File: config.mk
export PLATFORM = ihp-sg13g2
export DESIGN_NAME = fp32_bf16_cvt_arbiter
export DESIGN_NICKNAME = d
export VERILOG_FILES = /design/src/rtl/bf16_cvt_pkg.sv /design/src/rtl/fp32_bf16_cvt_arbiter_rr_arbiter.sv /design/src/rtl/fp32_to_bf16.sv /design/src/rtl/fp32_bf16_cvt_arbiter.sv
export SDC_FILE = /design/constraint.sdc
export NUM_CORES = 1
export LEC_CHECK = 0
export BUFFER_PORTS_ARGS = -buffer_cell sg13g2_buf_2
export CORE_MARGIN = 25
export CORE_UTILIZATION = 50
export CTS_BUF_LIST = sg13g2_buf_8
export DETAILED_ROUTE_END_ITERATION = 16
export HOLD_SLACK_MARGIN = 0.05
export PLACE_DENSITY = 0.95
export SKIP_LAST_GASP = 1
export SYNTH_ARGS = -nofsm -noshare
export SYNTH_HDL_FRONTEND = slang
export SYNTH_SLANG_ARGS = --single-unit
export TNS_END_PERCENT = 5
File: constraint.sdc
create_clock -name clk -period 2.8 [get_ports clk]
set_input_delay 0.56 -clock clk [delete_from_list [all_inputs] [get_ports clk]]
set_output_delay 0.56 -clock clk [all_outputs]
set_load 0.005 [all_outputs]
File: src/rtl/bf16_cvt_pkg.sv
// Shared types for the FP32->BF16 converter arbiter: exception flags, FSM states,
// and the canonical BF16 quiet NaN.
package bf16_cvt_pkg;

  typedef struct packed {
    logic invalid;
    logic overflow;
    logic underflow;
    logic inexact;
  } cvt_flags_t;

  typedef enum logic [1:0] {STOPPED, RUN, DRAIN} cvt_arb_state_t;

  localparam logic [15:0] BF16_QNAN = 16'h7FC0;

endpackage

File: src/rtl/fp32_bf16_cvt_arbiter_rr_arbiter.sv
// Round-robin pick: first asserted request at or above ptr, wrapping modulo NUM_REQ.
module rr_arbiter #(
  parameter int NUM_REQ = 4,
  parameter int ID_W    = $clog2(NUM_REQ)
) (
  input  logic [NUM_REQ-1:0] req,
  input  logic [ID_W-1:0]    ptr,
  output logic [NUM_REQ-1:0] grant,
  output logic [ID_W-1:0]    idx,
  output logic               any
);

  int j;

  always_comb begin
    grant = '0;
    idx   = '0;
    any   = 1'b0;
    j     = 0;
    for (int i = 0; i < NUM_REQ; i++) begin
      j = int'(ptr) + i;
      if (j >= NUM_REQ) j = j - NUM_REQ;
      if (!any && req[j]) begin
        any      = 1'b1;
        grant[j] = 1'b1;
        idx      = ID_W'(j);
      end
    end
  end

endmodule

File: src/rtl/fp32_to_bf16.sv
// Combinational FP32->BF16 conversion, round-to-nearest-even. Overflow and underflow
// are reported in place of inexact; any NaN collapses to BF16_QNAN with invalid set.
module fp32_to_bf16
  import bf16_cvt_pkg::*;
(
  input  logic        clk,
  input  logic        reset,
  input  logic [31:0] a,
  output logic [15:0] y,
  output cvt_flags_t  flags
);

  logic        unused_clk_rst;
  logic        guard, sticky, round_up, lost, tiny, exp_max;
  logic [15:0] rounded;

  assign unused_clk_rst = clk ^ reset;

  assign exp_max  = &a[30:23];
  assign tiny     = (a[30:23] == 8'h00);
  assign guard    = a[15];
  assign sticky   = |a[14:0];
  assign lost     = guard | sticky;
  assign round_up = guard & (sticky | a[16]);
  // Mantissa carry ripples into the exponent; a finite max can never wrap past inf.
  assign rounded  = a[31:16] + {15'd0, round_up};

  always_comb begin
    y     = rounded;
    flags = '0;
    if (exp_max) begin
      if (|a[22:0]) begin
        y             = BF16_QNAN;
        flags.invalid = 1'b1;
      end else begin
        y = a[31:16];
      end
    end else begin
      flags.overflow  = &rounded[14:7];
      flags.underflow = tiny & lost & ~(&rounded[14:7]);
      flags.inexact   = lost & ~tiny & ~(&rounded[14:7]);
    end
  end

endmodule

File: src/rtl/fp32_bf16_cvt_arbiter.sv
// Round-robin sharing of one fp32_to_bf16 converter with a registered valid/ready
// response. Optional CVT_STICKY_FLAGS_EN adds an OR-accumulated flag register.
module fp32_bf16_cvt_arbiter
  import bf16_cvt_pkg::*;
#(
  parameter  int NUM_REQ = 4,
  localparam int ID_W    = $clog2(NUM_REQ)
) (
  input  logic                    clk,
  input  logic                    reset,
  input  logic                    en,
  input  logic [NUM_REQ-1:0]      req_valid,
  input  logic [NUM_REQ-1:0][31:0] req_data,
  output logic [NUM_REQ-1:0]      req_ready,
  output logic                    rsp_valid,
  input  logic                    rsp_ready,
  output logic [15:0]             rsp_data,
  output logic [ID_W-1:0]         rsp_id,
  output cvt_flags_t              rsp_flags,
`ifdef CVT_STICKY_FLAGS_EN
  output cvt_flags_t              sticky_flags,
  input  logic                    flags_clear,
`endif
  output logic                    stopped
);

  cvt_arb_state_t     state_q, state_d;
  logic [ID_W-1:0]    ptr, gnt_idx;
  logic [NUM_REQ-1:0] grant;
  logic               any_req, slot_free, accept;
  logic [15:0]        cvt_y;
  cvt_flags_t         cvt_flags;

  rr_arbiter #(.NUM_REQ(NUM_REQ), .ID_W(ID_W)) u_arb (
    .req(req_valid), .ptr(ptr), .grant(grant), .idx(gnt_idx), .any(any_req)
  );

  fp32_to_bf16 u_cvt (
    .clk(clk), .reset(reset), .a(req_data[gnt_idx]), .y(cvt_y), .flags(cvt_flags)
  );

  assign slot_free = ~rsp_valid | rsp_ready;
  // en gates accept directly so the RUN->DRAIN cycle never takes new work.
  assign accept    = (state_q == RUN) & en & slot_free & any_req;
  assign req_ready = accept ? grant : '0;
  assign stopped   = (state_q == STOPPED);

  always_comb begin
    state_d = state_q;
    case (state_q)
      STOPPED: if (en) state_d = RUN;
      RUN:     if (!en) state_d = DRAIN;
      DRAIN:   if (en) state_d = RUN;
               else if (slot_free) state_d = STOPPED;
      default: state_d = STOPPED;
    endcase
  end

  always_ff @(posedge clk or negedge reset) begin
    if (!reset) begin
      state_q   <= STOPPED;
      ptr       <= '0;
      rsp_valid <= 1'b0;
      rsp_data  <= '0;
      rsp_id    <= '0;
      rsp_flags <= '0;
    end else begin
      state_q <= state_d;
      if (accept) begin
        rsp_valid <= 1'b1;
        rsp_data  <= cvt_y;
        rsp_id    <= gnt_idx;
        rsp_flags <= cvt_flags;
        ptr       <= (gnt_idx == ID_W'(NUM_REQ-1)) ? '0 : gnt_idx + ID_W'(1);
      end else if (rsp_ready) begin
        rsp_valid <= 1'b0;
      end
    end
  end

`ifdef CVT_STICKY_FLAGS_EN
  logic rsp_hs;
  assign rsp_hs = rsp_valid & rsp_ready;

  always_ff @(posedge clk or negedge reset) begin
    if (!reset)           sticky_flags <= '0;
    else if (flags_clear) sticky_flags <= rsp_hs ? rsp_flags : '0;
    else if (rsp_hs)      sticky_flags <= sticky_flags | rsp_flags;
  end
`endif

endmodule

==> reports/results.ini, run 1 <==
[outcome]
status=complete, no violations

[sta]
slew_viol_final=0
finalCritPeriodShare=0.841
fin_worst_skew_ps=2.07
rsz0062_at_grt=false
setup_tns_ps=0
setup_violations=0
worstMarginPinSlew_ps=379
layout_setup_ws_ps=446
drv_fanout=0
hold_ws_ps=284
fmax_ghz=0.425
hold_viol=0
finalCriticalPeriod_ps=2350
slew_headroom=0.849

[route]
drt-initial-drc-count=193
vias_per_cell=6.10
routed_wl_mm=13.7
drt-pass1-iter-count=4
drc=0
ant_nets=0
wl_per_cell_um=32.7
vias=2551

[placement]
gp_congestion=0.655
dpl_cell_area_um2=5450
pre_cts_ws_ps=317
post-dp-hpwl_mm=12.3
port_buffers=163

[run]
cap_violations=0

[global_route]
grt_use_total=0.0926
grt_start_max_net_pins=9
antenna_found_initial=0
grt.overflow.total=0
grt_pass1_vias=2699
grt_pass1_wl_mm=19.6

[worst_setup_path]
startpoint_type=input port
r2r_end=rsp_data[13]$_DFFE_PN0P_
slowest_delay_ps=320
r2r_start=ptr[1]$_DFFE_PN0P_
ff2ff_setup_slack_ps=580
path_buf_inv=2
cp-end-kind=flop
critPathArrivalTime_ps=2360
crit_type=input port to flop
worst-r2r-cell-count=10
cp_slowest_cell=nand4_1
critical-path-top-delay-family=simple AND/OR/NAND/NOR gates
path_cells=buf_2 -> a21oi_1 -> o21ai_1 -> a22oi_1 -> buf_1 -> mux4_1 -> nand4_1 -> nor3_2 -> nand3_1 -> a221oi_1
worst_ep_required_time_ps=2800
crit_fanout=7

[cts]
ctsHoldBuffers=0
cts.sinks=27
htreeDepth=2
clockBufferDepth=2
ctsRootBufferMaster=buf_8
cts_tree=built
cts_resized=0
cts_setup_buffers=0
cts_buffers=5
clock_latency_ps=140
clk_pin_slew_worst_paths_ps=30

[power]
power_switching_w=0.000429
p_int_w=0.00115
total_power_w=0.00158
powerDensity_nw_per_um2=284
power.share.combinational=0.408
clock_power_share=0.138
leakagePower_nw=176
p_sw_frac=0.271
irDropWorstVdd_uv=3710
power_frac_seq=0.455

[yosys]
yosysTopAreaCellShare=0.329
syn_avg_cell_area_um2=16.5
synth.area.top_cells=dfrbpq_1, mux4_1, o21ai_1
synth_fp_nets=379
yosys_register_bits=27
ys_warn_count=1
netlist-cell-type-count=30
yosys.area.top_type=dfrbpq_1
ys_seq_area_frac=0.329
synth_cells=243
synthTopCellsByCount=dfrbpq_1, nand2_1, o21ai_1
post-synth-top-count-cell=dfrbpq_1
synth_flop_cell=dfrbpq_1
syn_area_um2=4020

[final_layout]
design_area_um2=5580
final_layout_size_suffix_gt1_frac=0.416
antenna_cells=0
nNetsFinal=555
syn2layout_area_growth_pct=38.7

[floorplan]
ioPinCount=164
fp.dieW_um=140
initial_core_util=0.521
taps=0
rows=23
fp.dieH_um=140
die_area_um2=19500
core_um2=7720

[worst_hold_path]
holdPathEnd=rsp_data[12]$_DFFE_PN0P_
min_from=rsp_data[12]$_DFFE_PN0P_
min_path_type=flop to flop
whs_path_depth=2

==> logic make-up after synthesis <==
group,count (synthesis),synth area share
AND/OR/NAND/NOR,120,0.282
AO/OA/AOI/OAI,45,0.110
flip-flops,27,0.329
buffers and inverters,23,0.0690
multiplexers,22,0.189
XOR/XNOR,6,0.0217
==> area by class of cell <==
class / instances / area [um^2]
clock buffers: 5 / 118
clock inverters: 1 / 5.44
fillers: 353 / 2140
inverters: 10 / 61.7
multi-input cells: 193 / 2420
flip-flops and latches: 27 / 1320
repair buffers: 182 / 1650
==> routing by layer <==
layer	global-route usage	routed length (um)
Metal5	0	0
Metal4	0.00187	484
Metal3	0.166	7020
Metal2	0.207	6180
==> per-stage QoR <==
stage,instances,utilization
finish,418,0.722
global route,418,0.722
CTS,418,0.722
detailed placement,412,0.706
global placement,412,0.706
floorplan,243,-
==> cell usage in the layout, fill, tap and decap left out, drive strengths merged, types with 4 or more instances in the layout <==
master / synthesis / routed
inv: 10 / 11
and4: 7 / 7
dfrbpq: 27 / 27
nand2: 25 / 25
nor4: 16 / 16
a22oi: 4 / 4
o21ai: 24 / 24
nand4: 10 / 10
buf: 13 / 187
nand2b: 7 / 7
a21oi: 11 / 11
nand3: 6 / 6
mux4: 18 / 18
and3: 6 / 6
nor2: 16 / 16
and2: 6 / 6
mux2: 4 / 4
nor3: 14 / 14
nor2b: 5 / 5
==> worst min-delay path, cell delays in order, from the launching register on <==
cell and delay (ps):
dfrbpq_1 170, nand2_1 40, o21ai_1 40
==> registers in the layout, summed over array words and instances (netlist names) <==
| signal | count |
|---|---|
| ptr | 2 |
| rsp_data | 16 |
| rsp_flags | 4 |
| rsp_id | 2 |
| rsp_valid | 1 |
| state_q | 2 |
==> power groups by stage <==
stage / combinational [W] / sequential (W) / clock [W]
3_5_place_dp: 0.000647 / 0.000722 / 0
6_report: 0.000645 / 0.000719 / 0.000218
2_1_floorplan: 0.000443 / 0.000716 / 0
4_1_cts: 0.000647 / 0.000719 / 0.000221
3_3_place_gp: 0.000624 / 0.000718 / 0
5_1_grt: 0.000700 / 0.000729 / 0.000235
==> how the worst max path moves through the flow <==
stage                            start  cells after the start                       end  slack [ps]
after floorplan           req_valid[0]                     10  rsp_data[11]$_DFFE_PN0P_         760
final                     req_valid[1]                     10  rsp_data[13]$_DFFE_PN0P_         450
after global routing      req_valid[1]                     10  rsp_data[11]$_DFFE_PN0P_         300
after detailed placement  req_valid[1]                     10  rsp_data[11]$_DFFE_PN0P_         320
after global placement    req_valid[0]                     10  rsp_data[11]$_DFFE_PN0P_         370
after CTS                 req_valid[1]                     10  rsp_data[11]$_DFFE_PN0P_         480
Note: power is estimated with default switching activity, not from simulation.
==> run 2: changes to the inputs <==
- ABC_AREA: unset -> 1
- CORE_UTILIZATION: 50 -> 49
- PLACE_DENSITY: 0.95 -> 0.91
- clock period: 2.8 -> 2.3 ns (I/O delays scaled with it)
==> run 2 against run 1 <==
Net effect: the run now ends with setup timing unresolved; cell area increased by 31%; synthesized cell count up 72%; via count up 45%; area after synthesis rose by 20%; sequential share of layout area shrank 5.6 points; global-route usage up 0.61 points; clock-buffer cell count stayed put; critical endpoint is now rsp_flags[2]$_DFFE_PN0P_.
==> reports/results.ini, run 2 <==
[worst_setup_path]
endpoint=rsp_flags[2]$_DFFE_PN0P_
worst-r2r-cell-count=22
r2r_end=rsp_flags[2]$_DFFE_PN0P_
worst_ep_required_time_ps=2320
startpoint_type=input port
crit_fanout=8
critPathLaunch=req_valid[1]
r2r_start=ptr[0]$_DFFE_PN0P_
crit_type=input port to flop
ff2ff_setup_slack_ps=-100
cp-end-kind=flop
critPathArrivalTime_ps=2450

[sta]
slew_viol_final=0
finalCritPeriodShare=1.05
rsz0062_at_grt=true
fmax_ghz=0.412
setup_tns_ps=-1150
layout_setup_ws_ps=-125
hold_ws_ps=294
slew_headroom=0.910
worstMarginPinSlew_ps=225
finalCriticalPeriod_ps=2430
fin_worst_skew_ps=1.92
drv_fanout=0
hold_viol=0
setup_violations=19

[floorplan]
fp.dieW_um=149
rows=25
ioPinCount=164
taps=0
initial_core_util=0.518
die_area_um2=22200
fp.dieH_um=149
core_um2=9300

[final_layout]
fillerInstances=406
nNetsFinal=833
final_layout_size_suffix_gt1_frac=0.368
regMostFlops=rsp_data
design_area_um2=7320
final_common_cell=buf_2
final_cell_mix=buf_2, buf_1, inv_1
antenna_cells=0
syn2layout_area_growth_pct=52.0
largest_register_ffs=16
reg_top3=rsp_data (16), rsp_flags (4)

[yosys]
synth_flop_cell=dfrbpq_1
ys_seq_area_frac=0.275
synth.area.top_cells=dfrbpq_1, nand2_1, inv_1
ys_warn_count=1
syn_area_um2=4820
synthTopCellsByCount=nand2_1, inv_1, nand3_1
synth_fp_nets=555
yosysTopAreaCellShare=0.275
synth_cells=419
yosys.area.top_type=dfrbpq_1
syn_avg_cell_area_um2=11.5
yosys_register_bits=27
post-synth-top-count-cell=nand2_1
netlist-cell-type-count=33

[cts]
clockBufferDepth=2
clock_latency_ps=140
clk_pin_slew_worst_paths_ps=30
cts.sinks=27
cts_tree=built
htreeDepth=2
ctsRootBufferMaster=buf_8
cts_buffers=5
ctsHoldBuffers=0

[route]
drt-pass1-iter-count=4
drc=0
vias_per_cell=5.33
wl_per_cell_um=23.7
vias=3708
ant_nets=0
routed_wl_mm=16.5
drt-initial-drc-count=345

[run]
cap_violations=0

[placement]
post-dp-hpwl_mm=14.0
dpl_cell_area_um2=6910
gp_congestion=0.654
port_buffers=163

[outcome]
failed_checks=setup timing
status=finished with violations

[global_route]
grt.overflow.total=0
grt_use_total=0.0987
grt_pass1_wl_mm=24.5
antenna_found_initial=0
grt_pass1_vias=3719
grt_start_max_net_pins=9

[worst_hold_path]
min_path_type=flop to flop

[run 2: cell types whose count changed after synthesis, sizes merged, moves of 13 or more]
| cell | previous run | this run |
|---|---|---|
| nand3 | 6 | 37 |
| nand2 | 25 | 87 |
| mux4 | 18 | 0 |
| nor2 | 16 | 29 |
| a21oi | 11 | 35 |
| inv | 10 | 68 |
[run 2: area by class of cell]
| cell class | instances | area (um^2) | share of cell area |
|---|---|---|---|
| Clock buffer | 5 | 118 | 0.0161 |
| Inverter | 68 | 396 | 0.0541 |
| Clock inverter | 1 | 5.44 | 0.000744 |
| Timing Repair Buffer | 289 | 2540 | 0.348 |
| Multi-Input combinational cell | 306 | 2930 | 0.400 |
| Sequential cell | 27 | 1320 | 0.181 |
[run 2: layer usage]
metal | wire length (um) | part of all wire | track usage
Metal5 | 0 | 0 | 0
Metal4 | 640 | 0.039 | 0.00251
Metal3 | 8050 | 0.49 | 0.169
Metal2 | 7830 | 0.47 | 0.230
[run 2: cells by family after synthesis]
logic type	share of synthesized area
simple gates	0.405
buf+inv	0.137
compound gates	0.161
flops	0.275
xor+xnor	0.0181
mux	0.00377
[run 2: metrics by stage]
stage / util / setup WS, ps / instances
finish: 0.787 / -125 / 696
global route: 0.787 / -342 / 696
CTS: 0.777 / -26.1 / 687
detailed placement: 0.743 / -287 / 671
global placement: 0.743 / -145 / 670
floorplan: - / -23.7 / 419
[run 2: critical path, stage by stage]
cell,delay (ps)
buf_2,70
inv_4,30
nand2_2,50
nand2_2,70
nor2_2,80
nor2_2,60
nand2_2,40
nand3_1,130
nand2_2,130
inv_4,80
buf_8,90
nand2b_1,40
nand3_1,70
nand2_1,60
nand4_1,150
nor3_2,130
nand3_1,130
buf_2,110
xnor2_1,110
nand2_1,100
nor2_2,80
nand3_1,100
nand2_1,60
[run 2: how the worst min path moves through the flow]
stage,start,end,cells past startpoint
finish,rsp_data[11]$_DFFE_PN0P_,rsp_data[11]$_DFFE_PN0P_,2
global route,rsp_data[11]$_DFFE_PN0P_,rsp_data[11]$_DFFE_PN0P_,2
CTS,rsp_data[11]$_DFFE_PN0P_,rsp_data[11]$_DFFE_PN0P_,2
detailed placement,rsp_data[15]$_DFFE_PN0P_,rsp_data[15]$_DFFE_PN0P_,2
global placement,rsp_data[4]$_DFFE_PN0P_,rsp_data[4]$_DFFE_PN0P_,2
floorplan,rsp_data[12]$_DFFE_PN0P_,rsp_data[12]$_DFFE_PN0P_,2
[run 2: repair_timing]
action                                  4_1_cts  5_1_grt
endpoints found under the setup margin       18       20
setup buffers                                10        9
pin swaps                                    18       13
resized for setup                            27        7
Power of run 2 is left out: the tool's default activity adds up to more than one toggle a clock period on the data nets, which glitch-free logic cannot reach.
==> run 3: changes to the inputs <==
- PLACE_DENSITY: 0.91 -> 0.84
- TNS_END_PERCENT: 5 -> 50
==> run 3 against run 2 <==
Net effect: the flow still finishes with violations (setup timing); clock-buffer cell count is the same; non-clock buffer count up 6; cell area up 4.0%; utilization grew 3.1 points; routed wire length rose by 4.9%; critical path type unchanged; largest cell class unchanged.
==> reports/results.ini, run 3 (synthesis results as in run 2) <==
[placement]
dp.cells=673
dpl_cell_area_um2=6940
port_buffers=163
gp_congestion=0.668
post-dp-hpwl_mm=14.2

[floorplan]
taps=0
rows=25
die_area_um2=22200
initial_core_util=0.518
fp.dieH_um=149
ioPinCount=164
fp.dieW_um=149
core_um2=9300

[final_layout]
final_layout_size_suffix_gt1_frac=0.396
final_common_cell=buf_2
final_cell_mix=buf_2, buf_1, inv_1
largest_register_ffs=16
antenna_cells=0
final_cells=702
fillerInstances=387
design_area_um2=7610
regMostFlops=rsp_data
syn2layout_area_growth_pct=58.0
reg_top3=rsp_data (16), rsp_flags (4)
nNetsFinal=839

[global_route]
grt_pass1_wl_mm=24.8
grt_pass1_vias=3717
antenna_found_initial=0
grt.overflow.total=0
grt_use_total=0.100
grt_start_max_net_pins=9

[sta]
slew_viol_final=0
setup_violations=16
fin_worst_skew_ps=1.78
rsz0062_at_grt=true
layout_setup_ws_ps=-118
worstMarginPinSlew_ps=224
hold_viol=0
slew_headroom=0.910
drv_fanout=0
finalCriticalPeriod_ps=2420
fmax_ghz=0.414
hold_ws_ps=288
finalCritPeriodShare=1.05

[run]
cap_violations=0

[route]
vias_per_cell=5.46
ant_nets=0
routed_wl_mm=17.3
wl_per_cell_um=24.7
drc=0
drt-pass1-iter-count=4
drt-initial-drc-count=293
vias=3833

[worst_setup_path]
cp_slowest_cell=nand2_2
slowest_delay_ps=130
path_buf_inv=9
crit_fanout=8
worst_ep_required_time_ps=2320
critPathLaunch=req_valid[0]
cp-end-kind=flop
critical-path-top-delay-family=simple AND/OR/NAND/NOR gates
startpoint_type=input port
critPathArrivalTime_ps=2440
cpMostUsedCell=nand2_2
r2r_start=ptr[0]$_DFFE_PN0P_
crit_type=input port to flop

[cts]
clk_pin_slew_worst_paths_ps=30
cts_buffers=5
clock_latency_ps=140
htreeDepth=2
cts_tree=built
clockBufferDepth=2
cts.sinks=27
ctsRootBufferMaster=buf_8

[outcome]
status=finished with violations
failed_checks=setup timing

[worst_hold_path]
min_from=rsp_id[0]$_DFFE_PN0P_
min_path_type=flop to flop

run 3: cell types whose count changed in the layout (fill, tap and decap cells not counted):
cell and change:
buf_1 -7, buf_16 +3, buf_2 +5, buf_4 -1, buf_8 +6, nand2_1 -10, nand2_2 +10, nor2_1 +1
nor2_2 -1
run 3: final timing paths:
path	to	slack [ps]	depth (start not counted)
min in group asynchronous	rsp_valid$_DFFE_PN0P_	570	1
hold reg to reg	rsp_id[0]$_DFFE_PN0P_	290	2
setup / recovery	rsp_flags[2]$_DFFE_PN0P_	-120	27
hold / removal	rsp_id[0]$_DFFE_PN0P_	290	2
max in group asynchronous	rsp_data[14]$_DFFE_PN0P_	1190	3
setup reg to reg	rsp_flags[2]$_DFFE_PN0P_	-110	25
run 3: timing repair:
item	4_1_cts	5_1_grt
cloned	0	0
resized for setup	25	39
setup endpoints to repair	20	20
hold buffers	0	0
pin swaps	17	33
setup buffers	6	17
run 3: final cells by class:
class | instances | area (um^2) | area share
clock buffer | 5 | 118 | 0.0155
clock inverter | 1 | 5.44 | 0.000715
inverter | 68 | 396 | 0.0520
multi-input combinational | 306 | 2960 | 0.389
sequential | 27 | 1320 | 0.174
timing repair buffer | 295 | 2800 | 0.368
run 3: per-stage QoR:
stage          worst slack, ps   util  setup TNS (ps)
2_1_floorplan            -23.7      -           -37.7
3_3_place_gp              -150  0.745           -1090
3_5_place_dp              -377  0.746           -5110
4_1_cts                  -48.4  0.782            -166
5_1_grt                   -339  0.818           -4280
6_report                  -118  0.818            -642
run 3: layer usage:
layer   wire (um)  track usage  share of wire
Metal2       7840        0.225           0.45
Metal3       8650        0.179           0.50
Metal4        823     0.000626          0.048
Metal5          0            0              0
run 3: worst register-to-register path, stage delays in order (launching register included):
cell and delay [ps]:
dfrbpq_2 240, buf_2 110, xnor2_1 110, nand2_2 90, buf_4 90, inv_2 30, nor2_2 30, nand2_2 40
nand3_1 120, nand2_2 120, inv_4 60, buf_2 90, buf_8 80, o21ai_1 130, nand2_2 90, buf_2 90
inv_1 50, nand4_1 130, buf_4 120, nor2b_2 70, nand2_2 70, nand2_2 50, nand2_2 50, nor2_2 90
nand3_1 100, nand2_1 40
Power of run 3 is left out for the same reason.
